**src/rtl/mux2_arb_pkg.sv**
```systemverilog
// Shared constants for the two-channel packet arbiter: FSM state encoding and channel indices.
package mux2_arb_pkg;

    typedef logic [1:0] state_t;

    localparam state_t ST_IDLE  = 2'd0;
    localparam state_t ST_LOCK0 = 2'd1;
    localparam state_t ST_LOCK1 = 2'd2;

    localparam logic CH0 = 1'b0;
    localparam logic CH1 = 1'b1;

    function automatic state_t lock_state(input logic ch);
        return (ch == CH1) ? ST_LOCK1 : ST_LOCK0;
    endfunction

endpackage

```
**src/rtl/mux2_out_reg.sv**
```systemverilog
// Single-entry valid/ready output register carrying data, last marker and source select.
module mux2_out_reg
    import mux2_arb_pkg::*;
#(
    parameter int unsigned DATA_W = 8
) (
    input  logic              clk,
    input  logic              rst_n,
    input  logic              load,
    input  logic [DATA_W-1:0] load_data,
    input  logic              load_last,
    input  logic              load_sel,
    input  logic              out_ready,
    output logic              out_valid,
    output logic [DATA_W-1:0] out_data,
    output logic              out_last,
    output logic              out_sel,
    output logic              can_load
);

    logic              valid_q, valid_d;
    logic [DATA_W-1:0] data_q, data_d;
    logic              last_q, last_d;
    logic              sel_q, sel_d;

    assign can_load = !valid_q || out_ready;

    always_comb begin
        valid_d = valid_q;
        data_d  = data_q;
        last_d  = last_q;
        sel_d   = sel_q;
        if (load) begin
            valid_d = 1'b1;
            data_d  = load_data;
            last_d  = load_last;
            sel_d   = load_sel;
        end else if (out_ready) begin
            // Payload fields keep their last value; only the valid flag drops.
            valid_d = 1'b0;
        end
    end

    always_ff @(posedge clk) begin
        if (!rst_n) begin
            valid_q <= 1'b0;
            data_q  <= '0;
            last_q  <= 1'b0;
            sel_q   <= CH0;
        end else begin
            valid_q <= valid_d;
            data_q  <= data_d;
            last_q  <= last_d;
            sel_q   <= sel_d;
        end
    end

    assign out_valid = valid_q;
    assign out_data  = data_q;
    assign out_last  = last_q;
    assign out_sel   = sel_q;

    a_load_only_when_free: assert property (@(posedge clk) disable iff (!rst_n) load |-> can_load);

endmodule

```
**src/rtl/mux2_stream_arb.sv**
```systemverilog
// Round-robin packet arbiter for two valid/ready streams feeding a 2-to-1 mux; the grant is
// held for a whole packet and the chosen beat is presented through a registered output stage.
module mux2_stream_arb
    import mux2_arb_pkg::*;
#(
    parameter int unsigned DATA_W = 8
) (
    input  logic              clk,
    input  logic              rst_n,
    input  logic              in0_valid,
    input  logic [DATA_W-1:0] in0_data,
    input  logic              in0_last,
    output logic              in0_ready,
    input  logic              in1_valid,
    input  logic [DATA_W-1:0] in1_data,
    input  logic              in1_last,
    output logic              in1_ready,
    output logic              out_valid,
    output logic [DATA_W-1:0] out_data,
    output logic              out_last,
    output logic              out_sel,
    input  logic              out_ready,
    output logic              busy
);

    state_t state_q, state_d;
    logic   prio_q, prio_d;
    logic   busy_q;

    logic              can_load;
    logic              grant_vld;
    logic              grant;
    logic              accept;
    logic [DATA_W-1:0] acc_data;
    logic              acc_last;

    always_ff @(posedge clk) begin
        if (!rst_n) begin
            state_q <= ST_IDLE;
            prio_q  <= CH0;
            busy_q  <= 1'b0;
        end else begin
            state_q <= state_d;
            prio_q  <= prio_d;
            busy_q  <= (state_d != ST_IDLE);
        end
    end

    always_comb begin
        state_d = state_q;
        prio_d  = prio_q;
        if (accept) begin
            if (state_q == ST_IDLE) begin
                if (!acc_last) begin
                    state_d = lock_state(grant);
                end else begin
                    prio_d = ~grant;
                end
            end else if (acc_last) begin
                state_d = ST_IDLE;
                prio_d  = ~grant;
            end
        end
    end

    always_comb begin
        grant_vld = 1'b0;
        grant     = CH0;
        unique case (state_q)
            ST_LOCK0: begin
                grant_vld = 1'b1;
                grant     = CH0;
            end
            ST_LOCK1: begin
                grant_vld = 1'b1;
                grant     = CH1;
            end
            default: begin
                // Arbitration only happens between packets.
                if (in0_valid && in1_valid) begin
                    grant_vld = 1'b1;
                    grant     = prio_q;
                end else if (in0_valid) begin
                    grant_vld = 1'b1;
                    grant     = CH0;
                end else if (in1_valid) begin
                    grant_vld = 1'b1;
                    grant     = CH1;
                end
            end
        endcase

        in0_ready = rst_n && can_load && grant_vld && (grant == CH0);
        in1_ready = rst_n && can_load && grant_vld && (grant == CH1);

        if (grant == CH1) begin
            accept   = in1_valid && in1_ready;
            acc_data = in1_data;
            acc_last = in1_last;
        end else begin
            accept   = in0_valid && in0_ready;
            acc_data = in0_data;
            acc_last = in0_last;
        end
    end

    assign busy = busy_q;

    mux2_out_reg #(
        .DATA_W (DATA_W)
    ) u_out_reg (
        .clk       (clk),
        .rst_n     (rst_n),
        .load      (accept),
        .load_data (acc_data),
        .load_last (acc_last),
        .load_sel  (grant),
        .out_ready (out_ready),
        .out_valid (out_valid),
        .out_data  (out_data),
        .out_last  (out_last),
        .out_sel   (out_sel),
        .can_load  (can_load)
    );

endmodule

```
**config.mk**
```make
export PLATFORM = ihp-sg13g2
export DESIGN_NAME = mux2_stream_arb
export DESIGN_NICKNAME = d
export VERILOG_FILES = /design/src/rtl/mux2_arb_pkg.sv /design/src/rtl/mux2_out_reg.sv /design/src/rtl/mux2_stream_arb.sv
export SDC_FILE = /design/constraint.sdc
export NUM_CORES = 1
export LEC_CHECK = 0
export BUFFER_PORTS_ARGS = -buffer_cell sg13g2_buf_4
export CORE_AREA = 17 17 80 83
export CTS_BUF_LIST = sg13g2_buf_4
export DETAILED_ROUTE_END_ITERATION = 10
export DIE_AREA = 0 0 97 100
export PLACE_DENSITY = 0.76
export RECOVER_POWER = 50
export SYNTH_ARGS = -nofsm -noshare
export SYNTH_HDL_FRONTEND = slang
export SYNTH_SLANG_ARGS = --single-unit
```
**constraint.sdc**
```tcl
create_clock -name clk -period 1.3 [get_ports clk]
set_input_delay 0.13 -clock clk [delete_from_list [all_inputs] [get_ports clk]]
set_output_delay 0.13 -clock clk [all_outputs]
set_load 0.005 [all_outputs]
```
Word-level counts from Yosys, hierarchy flattened
Index checks and enable logic that the tools add are counted.

Flip-flop bits (word level): 15. Input bits: 23. Word-level logic and storage cells: 41.

Equality and inequality tests: 2. Bitwise operators: 1. Muxes and demuxes: 17. Reduce and logical (&&, ||, !) cells: 14.

Operators by type and width (number): $mux W1 (10); $mux W2 (5); $mux W8 (1); $logic_and A1 B1 Y1 (7); $reduce_bool A2 Y1 (2); $eq A2 B1 Y1 const B (1); $eq A2 B2 Y1 const B (1); $logic_not A2 Y1 (1); $pmux W1 S2 (1); $reduce_and A2 Y1 (1); $reduce_or A2 Y1 (1); $logic_not A1 Y1 (1); $logic_or A1 B1 Y1 (1); $not A1 Y1 (1).

Logic depth before layout (Yosys ltp)
Gate-level depths: netlist (run 1).

Depth after elaboration: 10. Gate-level depth with buffers: 6. Gate-level depth less buffers: 5.

By module
From an unflattened synthesis (run 1), not the netlist that was laid out.

Cells, all modules: 103. Area total of the unflattened synthesis: 1643.8 um^2.

By module, submodules not included: mux2_out_reg (area an instance 930.8 um^2, instances 1, cells each 49); mux2_stream_arb (area an instance 713.1 um^2, instances 1, cells each 54).

Least setup slack after synthesis (run 1)
OpenSTA, ideal clock, no wires.

Kind: register to register. Start: register state_q[1]. End: register u_out_reg.data_q[4], in the netlist u_out_reg.out_data[4]. Setup slack: 319 ps. Arrival time: 862 ps. Library setup time: 119 ps. Buffers on the path: 1. Stages on the path, launching flop included: 7. Period minus slack after synthesis: 981 ps. Required time: 1181 ps. Cell sequence: dfrbpq_1 -> nand2b_2 -> a21oi_2 -> nor3_2 -> buf_8 -> nand3_1 -> nor2b_1.

Cells in the longest elaborated chain, start to end: 7. Elaborated cells between the ends (all ways): 13.

RTL lines: start, declared (RTL line mux2_stream_arb.sv:26) `state_t state_q, state_d;`; start signal, assigned (RTL line mux2_stream_arb.sv:43) `state_q <= state_d;`; $eq A2 B2 Y1 / $eq A2 B1 Y1 (equally long branches) (RTL line mux2_stream_arb.sv:69) `unique case (state_q)`; $reduce_or A2 Y1 (no source line); $mux W1 (RTL line mux2_stream_arb.sv:69); $logic_and A1 B1 Y1 (RTL line mux2_stream_arb.sv:93, mux2_stream_arb.sv:94); $logic_and A1 B1 Y1 (on tied branches) (RTL line mux2_stream_arb.sv:93, mux2_stream_arb.sv:94); $logic_and A1 B1 Y1 (on tied branches) (RTL line mux2_stream_arb.sv:101, mux2_stream_arb.sv:97); $mux W1 (RTL line mux2_stream_arb.sv:96) `if (grant == CH1) begin`; end signal, assigned (RTL line mux2_out_reg.sv:52) `data_q <= data_d;`; end, declared (RTL line mux2_out_reg.sv:22) `logic [DATA_W-1:0] data_q, data_d;`.

Several ways; a longest one is shown, not always the timed one. A chain may end at the register's enable or synchronous reset.

Worst setup path after layout (run 1)
Start: register state_q[0]. End: register busy_q, in the netlist busy.

Cells in the longest elaborated chain, start to end: 9. Elaborated cells between the ends (all ways): 20.

RTL lines: $eq A2 B2 Y1 / $eq A2 B1 Y1 (equally long branches) (RTL line mux2_stream_arb.sv:69); $reduce_or A2 Y1 (no source line); $mux W1 (RTL line mux2_stream_arb.sv:69); $logic_and A1 B1 Y1 (RTL line mux2_stream_arb.sv:93, mux2_stream_arb.sv:94); $logic_and A1 B1 Y1 (on tied branches) (RTL line mux2_stream_arb.sv:93, mux2_stream_arb.sv:94); $logic_and A1 B1 Y1 (on tied branches) (RTL line mux2_stream_arb.sv:101, mux2_stream_arb.sv:97); $mux W1 (RTL line mux2_stream_arb.sv:96); $mux W2 (*) (RTL line mux2_stream_arb.sv:52) `if (accept) begin`; $reduce_bool A2 Y1 (*) (RTL line mux2_stream_arb.sv:45) `busy_q <= (state_d != ST_IDLE);`; end signal, assigned (RTL line mux2_stream_arb.sv:45); end, declared (RTL line mux2_stream_arb.sv:28) `logic busy_q;`.

Mark *: on every way between the ends. The rest lies on a longest branch, timed or not.

==> out/qor.tcl, run 1 <==
set qor(cp_slowest_stage_delay_ns) 0.24
set qor(gpl.final_weighted_congestion) 0.585
set qor(tritoncts.num_buffers) 5
set qor(synth-warning-count) 1
set qor(first_global_vias) 927
set qor(regToRegStartpoint) {state_q[0]}
set qor(synth_xor_area_frac) 0
set qor(number_of_endpoints_failing_setup_at_the_final_stage) 0
set qor(synth_top_flop_cell) {dfrbpq_1}
set qor(yosys-top-cells-area) {dfrbpq_1, o21ai_1, nand3_1}
set qor(r2r_slack_ns) 0.13
set qor(worst_hold_path.num_cells) 2
set qor(yosys.cell_count.top_type) {o21ai_1}
set qor(post_synth_and_or_nand_nor_area_fraction) 0.274
set qor(grt_first_pass_wirelength_mm) 5.92
set qor(ys_seq_elements) 15
set qor(final.period_utilization) 0.898
set qor(grt.total_usage) 0.0600
set qor(synth.largest_area_cell) {dfrbpq_1}
set qor(hp-class) {input pin to flop}
set qor(drv.max_cap_violation_count) 0
set qor(timing.final.max_slew_violations) 0
set qor(post_drt_via_cell_ratio) 5.38
set qor(crit_end) {busy}
set qor(worst_ep_required_time_ns) 1.37
set qor(worstSetupStartpoint) {state_q[0]}
set qor(clkLatencyLatePin_ns) 0.19
set qor(dpl-instance-area_um2) 2220
set qor(place.detailed.hpwl_mm) 3.03
set qor(final_layout_size_suffix_gt1_frac) 0.219
set qor(via_count) 909
set qor(die_wd_um) 97
set qor(synth_compound_area_frac) 0.197
set qor(worst_pin_slew_ns) 0.209
set qor(drv_fanout) 0
set qor(grt_start_max_net_pins) 9
set qor(layout.nets) 193
set qor(clkSlewWorstSetupHoldPaths_ns) 0.04
set qor(drt_first_iter_violations) 59
set qor(power_mw) 1.17
set qor(cts_hold_buffers) 0
set qor(design.portCount) 37
set qor(fmax_mhz) 857
set qor(synth_seq_area_share) 0.433
set qor(cts-root-to-sink-buffers) 2
set qor(timing.critical_path.to_type) {flop}
set qor(drt_pass1_iterations) 4
set qor(regToRegEndpoint) {busy}
set qor(antenna_violating_nets_post_route) 0
set qor(fin_crit_ns) 1.17
set qor(critical_path.startpoint_type) {flop}
set qor(buffers_on_ports) 36
set qor(stdcell_area_um2) 2340
set qor(ys_types) 24
set qor(synth.avg_cell_area_um2) 15.9
set qor(critical_path.max_fanout) 8
set qor(critical-path-top-cell-by-count) {buf_1}
set qor(rows) 16
set qor(r2r_cells) 7
set qor(clock_skew_ns) 0.00405
set qor(irDropWorstVdd_mv) 3.98
set qor(antenna_found_initial) 0
set qor(die_area_um2) 9700
set qor(status) {complete, no violations}
set qor(cts_tree) {built}
set qor(synthCells) 107
set qor(grt_remaining_overflow) 0
set qor(cp_cell_sequence) {nand2b_1, nor2_1, nor3_2, buf_1, buf_1, o21ai_1, a21oi_2}
set qor(clock_sinks) 15
set qor(postRouteWirelength_mm) 3.80
set qor(diodes) 0
set qor(yosys-top-cells-count) {o21ai_1, nand3_1, dfrbpq_1}
set qor(cp_data_arrival_time_ns) 1.23
set qor(maxSlewHeadroom) 0.917
set qor(timing.setup.critical_path_class) {flop to flop}
set qor(synth_largest_type_area_fraction) 0.433
set qor(clock-root-buffer) {buf_4}
set qor(htree_levels) 2
set qor(synth_mux_area_frac) 0
set qor(worst_path_max_delay_cell) {dfrbpq_1}
set qor(report.final.hold_viol_count) 0
set qor(num_tap_cells) 0
set qor(areaGrowthSynthToFinish_pct) 37.9
set qor(syn-cell-area_um2) 1700
set qor(power_leakage_nw) 103
set qor(die_height_um) 100
set qor(core_region_area_um2) 3770
set qor(wl_per_cell_um) 22.5
set qor(power_density_nw_per_um2) 501
set qor(start_util) 0.450
set qor(synth_comb_area_leader) {simple AND/OR/NAND/NOR gates}
set qor(drc) 0
-- area by class of cell --
cell class                 instances  area, um^2
fill                             205        1440
multi-input combinational         83         793
sequential                        15         735
timing repair buffer              49         619
tie                               15         109
clock buffer                       5        72.6
clock inverter                     1        5.44
inverter                           1        5.44
-- logic make-up (layout without fill, tap and decap cells) --
| group | after synthesis | after routing |
|---|---|---|
| other | 1 | 15 |
| buffers and inverters | 8 | 56 |
| and+or+nand+nor | 49 | 49 |
| AOI/OAI and AO/OA | 34 | 34 |
| DFF | 15 | 15 |
-- sequential cells by signal, indices dropped and copies added (netlist names) --
| register | cells |
|---|---|
| prio_q | 1 |
| u_out_reg.out_last | 1 |
| u_out_reg.out_valid | 1 |
| state_q | 2 |
| u_out_reg.out_sel | 1 |
| u_out_reg.out_data | 8 |
| busy | 1 |
-- through the flow --
step | hold slack (ns) | setup TNS (ns) | util | setup WS [ns] | instances
after floorplan | 0.237 | 0 | - | 0.319 | 121
after global placement | 0.294 | 0 | 0.588 | 0.151 | 157
after detailed placement | 0.298 | 0 | 0.588 | 0.117 | 157
after CTS | 0.0961 | 0 | 0.609 | 0.104 | 163
after global routing | 0.0920 | -0.00967 | 0.620 | -0.00967 | 169
final | 0.103 | 0 | 0.620 | 0.133 | 169
-- where the power goes --
group | internal, mW | switching [mW] | total (mW)
sequential | 0.676 | 0.0147 | 0.691
clock | 0.143 | 0.112 | 0.255
combinational | 0.122 | 0.103 | 0.224
-- how the worst min path moves through the flow --
| stage | start | end |
|---|---|---|
| after floorplan | in0_last | prio_q |
| after global placement | rst_n | u_out_reg.out_sel |
| after detailed placement | rst_n | u_out_reg.out_sel |
| after CTS | rst_n | u_out_reg.out_sel |
| after global routing | rst_n | u_out_reg.out_sel |
| final | rst_n | u_out_reg.out_sel |
-- worst max-delay path, delay by kind of cell (launching register included) --
kind	cells	cell delay [ns]
AO/OA/AOI/OAI	2	0.15
flip-flops	1	0.24
buffers and inverters	2	0.23
AND/OR/NAND/NOR	3	0.43
-- layer usage --
metal   share of wire  wire, um  GRT usage
Metal5              0         0          0
Metal4          0.016        61          0
Metal3           0.48      1840      0.102
Metal2           0.50      1900      0.144
-- repair_timing --
action | in CTS | in global routing
gates resized for setup | 0 | 1
setup buffers | 0 | 6
endpoints found under the setup margin | 0 | 8
hold endpoints to repair | 0 | 0
-- cells in the final DEF, fill, tap and decap left out --
cell type,synthesis,final
a21o_1,3,3
nand2b_2,2,1
dlygate4sd2_1,0,12
nor2b_2,1,1
buf_2,0,1
and2_1,1,1
nand2b_1,2,3
a21oi_1,6,6
nand2_1,6,6
inv_1,1,2
or2_1,1,1
nor3_2,1,1
nand2_2,2,2
o21ai_1,21,21
nor2_1,1,1
tiehi,1,15
nor3_1,2,2
nor2b_1,10,10
a22oi_1,2,2
a21oi_2,2,2
buf_4,4,29
nand3_1,18,18
buf_1,0,12
dfrbpq_1,15,15
and3_1,2,2
No activity file was read; power rests on OpenSTA's default activity.
==> run 2, diff against run 1 <==
--- a/config.mk
+++ b/config.mk
@@ -10,7 +10,7 @@
 export CTS_BUF_LIST = sg13g2_buf_4
 export DETAILED_ROUTE_END_ITERATION = 10
 export DIE_AREA = 0 0 97 100
-export PLACE_DENSITY = 0.76
+export PLACE_DENSITY_LB_ADDON = 0.12
 export RECOVER_POWER = 50
 export SYNTH_ARGS = -nofsm -noshare
 export SYNTH_HDL_FRONTEND = slang
==> run 2 against run 1 <==
  * Via count increased by 1.4%
  * Sequential share of layout area increased by 0.42 points
  * Wire length decreased by 5.4%
  * Global-route usage shrank 0.46 points
  * Worst hold slack gained 0.00076 ns
  * Critical path depth unchanged
  * Sequential power about the same
  * Total power shrank 0.64%
  * Non-clock buffer count fell by 4
  * Combinational power fell by 3%
  * Setup slack improved by 0.017 ns
==> out/qor.tcl, run 2 (synthesized netlist as in run 1, its figures left out) <==
set qor(drt_pass1_iterations) 5
set qor(route.metal4.wl_um) 56
set qor(num_tap_cells) 0
set qor(irDropWorstVdd_mv) 5.72
set qor(clock_skew_ns) 0.00707
set qor(grt_first_pass_wirelength_mm) 5.59
set qor(areaGrowthSynthToFinish_pct) 36.0
set qor(die_height_um) 100
set qor(clockPowerShare) 0.220
set qor(fin_crit_ns) 1.15
set qor(cts_hold_buffers) 0
set qor(buffers_on_ports) 36
set qor(clkLatencyLatePin_ns) 0.18
set qor(grt_start_max_net_pins) 9
set qor(worst_ep_required_time_ns) 1.35
set qor(drt_first_iter_violations) 22
set qor(tritoncts.num_buffers) 5
set qor(largest_register_ffs) 8
set qor(antenna_violating_nets_post_route) 0
set qor(clock-root-buffer) {buf_4}
set qor(wl_metal3_mm) 1.75
set qor(status) {complete, no violations}
set qor(cts-root-to-sink-buffers) 2
set qor(worst_path_max_delay_cell) {dfrbpq_1}
set qor(htree_levels) 2
set qor(multiInputGateArea_um2) 793
set qor(fillerInstances) 205
set qor(p_sw_frac) 0.194
set qor(critical-path-top-cell-by-count) {buf_1}
set qor(power_leakage_nw) 105
set qor(critical_path.startpoint_type) {flop}
set qor(cp_cell_sequence) {nand2b_1, a21oi_2, nor3_2, buf_1, buf_1, o21ai_1, nor2b_1}
set qor(drc) 0
set qor(clock_sinks) 15
set qor(cellInternalPower_uw) 937
set qor(pwr-share-seq) 0.594
set qor(start_util) 0.450
set qor(top_layer) {Metal4}
set qor(via_count) 922
set qor(grt.total_usage) 0.0554
set qor(core_region_area_um2) 3770
set qor(most_frequent_cells_in_the_layout) {buf_4, o21ai_1, nand3_1}
set qor(first_global_vias) 932
set qor(clkSlewWorstSetupHoldPaths_ns) 0.04
set qor(postCtsSetupBuffers) 0
set qor(post_drt_via_cell_ratio) 5.59
set qor(cp_slowest_stage_delay_ns) 0.23
set qor(gpl.final_weighted_congestion) 0.535
set qor(postRouteWirelength_mm) 3.60
set qor(diodes) 0
set qor(hp-class) {input pin to flop}
set qor(final.period_utilization) 0.885
set qor(timing.final.max_slew_violations) 0
set qor(wl_per_cell_um) 21.8
set qor(drv_fanout) 0
set qor(cp_data_arrival_time_ns) 1.20
set qor(number_of_endpoints_failing_setup_at_the_final_stage) 0
set qor(die_wd_um) 97
set qor(rsz0062_at_grt) {false}
set qor(rows) 16
set qor(drv.max_cap_violation_count) 0
set qor(place.detailed.hpwl_mm) 2.93
set qor(cts_tree) {built}
set qor(die_area_um2) 9700
set qor(fmax_mhz) 869
set qor(report.final.hold_viol_count) 0
set qor(design.portCount) 37
set qor(wirelength_metal2_mm) 1.79
set qor(final-seq-area_um2) 735
set qor(layout.nets) 189
set qor(grt_remaining_overflow) 0
set qor(critical_path.max_fanout) 8
set qor(timing.critical_path.to_type) {flop}
set qor(netSwitchingPower_uw) 226
set qor(maxSlewHeadroom) 0.924
set qor(fin_tns_setup_ns) 0
set qor(ctsResizeCount) 0
set qor(comb_power_share) 0.187
set qor(mostFrequentLayoutCell) {buf_4}
set qor(final_layout_size_suffix_gt1_frac) 0.218
set qor(timing.setup.critical_path_class) {flop to flop}
set qor(antenna_found_initial) 0
set qor(final_core_util) 0.612
set qor(worst_pin_slew_ns) 0.189
set qor(power_density_nw_per_um2) 504
## run 2: cell types whose count changed in the layout (fill, tap and decap cells not counted), sizes merged
cell	delta
buf	-4
## run 2: final timing paths
kind | from | endpoint | slack (ns) | cells past startpoint
min reg2reg | u_out_reg.out_sel | u_out_reg.out_sel | 0.32 | 2
min | rst_n | u_out_reg.out_sel | 0.10 | 2
max reg2reg | state_q[1] | u_out_reg.out_data[1] | 0.15 | 7
max | state_q[1] | u_out_reg.out_data[1] | 0.15 | 7
## run 2: stage by stage
step	worst slack [ns]	instances	hold WS, ns	instance area, um^2	total power [mW]
floorplan	0.319	121	0.237	1800	0.831
global placement	0.199	159	0.296	2240	0.921
detailed placement	0.162	159	0.295	2240	0.924
CTS	0.154	165	0.101	2310	1.18
global route	0.0411	165	0.0928	2310	1.22
finish	0.150	165	0.104	2310	1.16
## run 2: power groups by stage
stage | Combinational [mW] | Sequential [mW] | Clock, mW
after floorplan | 0.134 | 0.697 | 0
after global placement | 0.221 | 0.699 | 0
after detailed placement | 0.223 | 0.700 | 0
after CTS | 0.225 | 0.694 | 0.265
after global routing | 0.241 | 0.694 | 0.281
final | 0.217 | 0.691 | 0.256
## run 2: area by class of cell
cell class / count / area share
multi-input combinational: 83 / 0.344
sequential: 15 / 0.318
timing repair buffer: 45 / 0.255
tie: 15 / 0.0472
clock buffer: 5 / 0.0314
clock inverter: 1 / 0.00236
inverter: 1 / 0.00236
## run 2: critical path: cells and delay by family (launching register included)
family,cells,cell delay (ns)
buffers and inverters,2,0.32
flip-flops,1,0.23
AO/OA/AOI/OAI,2,0.16
AND/OR/NAND/NOR,3,0.31
## run 2: layer usage
| layer | global-route usage | vias up |
|---|---|---|
| Metal3 | 0.0908 | 24 |
| Metal4 | 0.00107 | 0 |
| Metal5 | 0 | - |
| Metal1 | - | 492 |
| Metal2 | 0.136 | 406 |
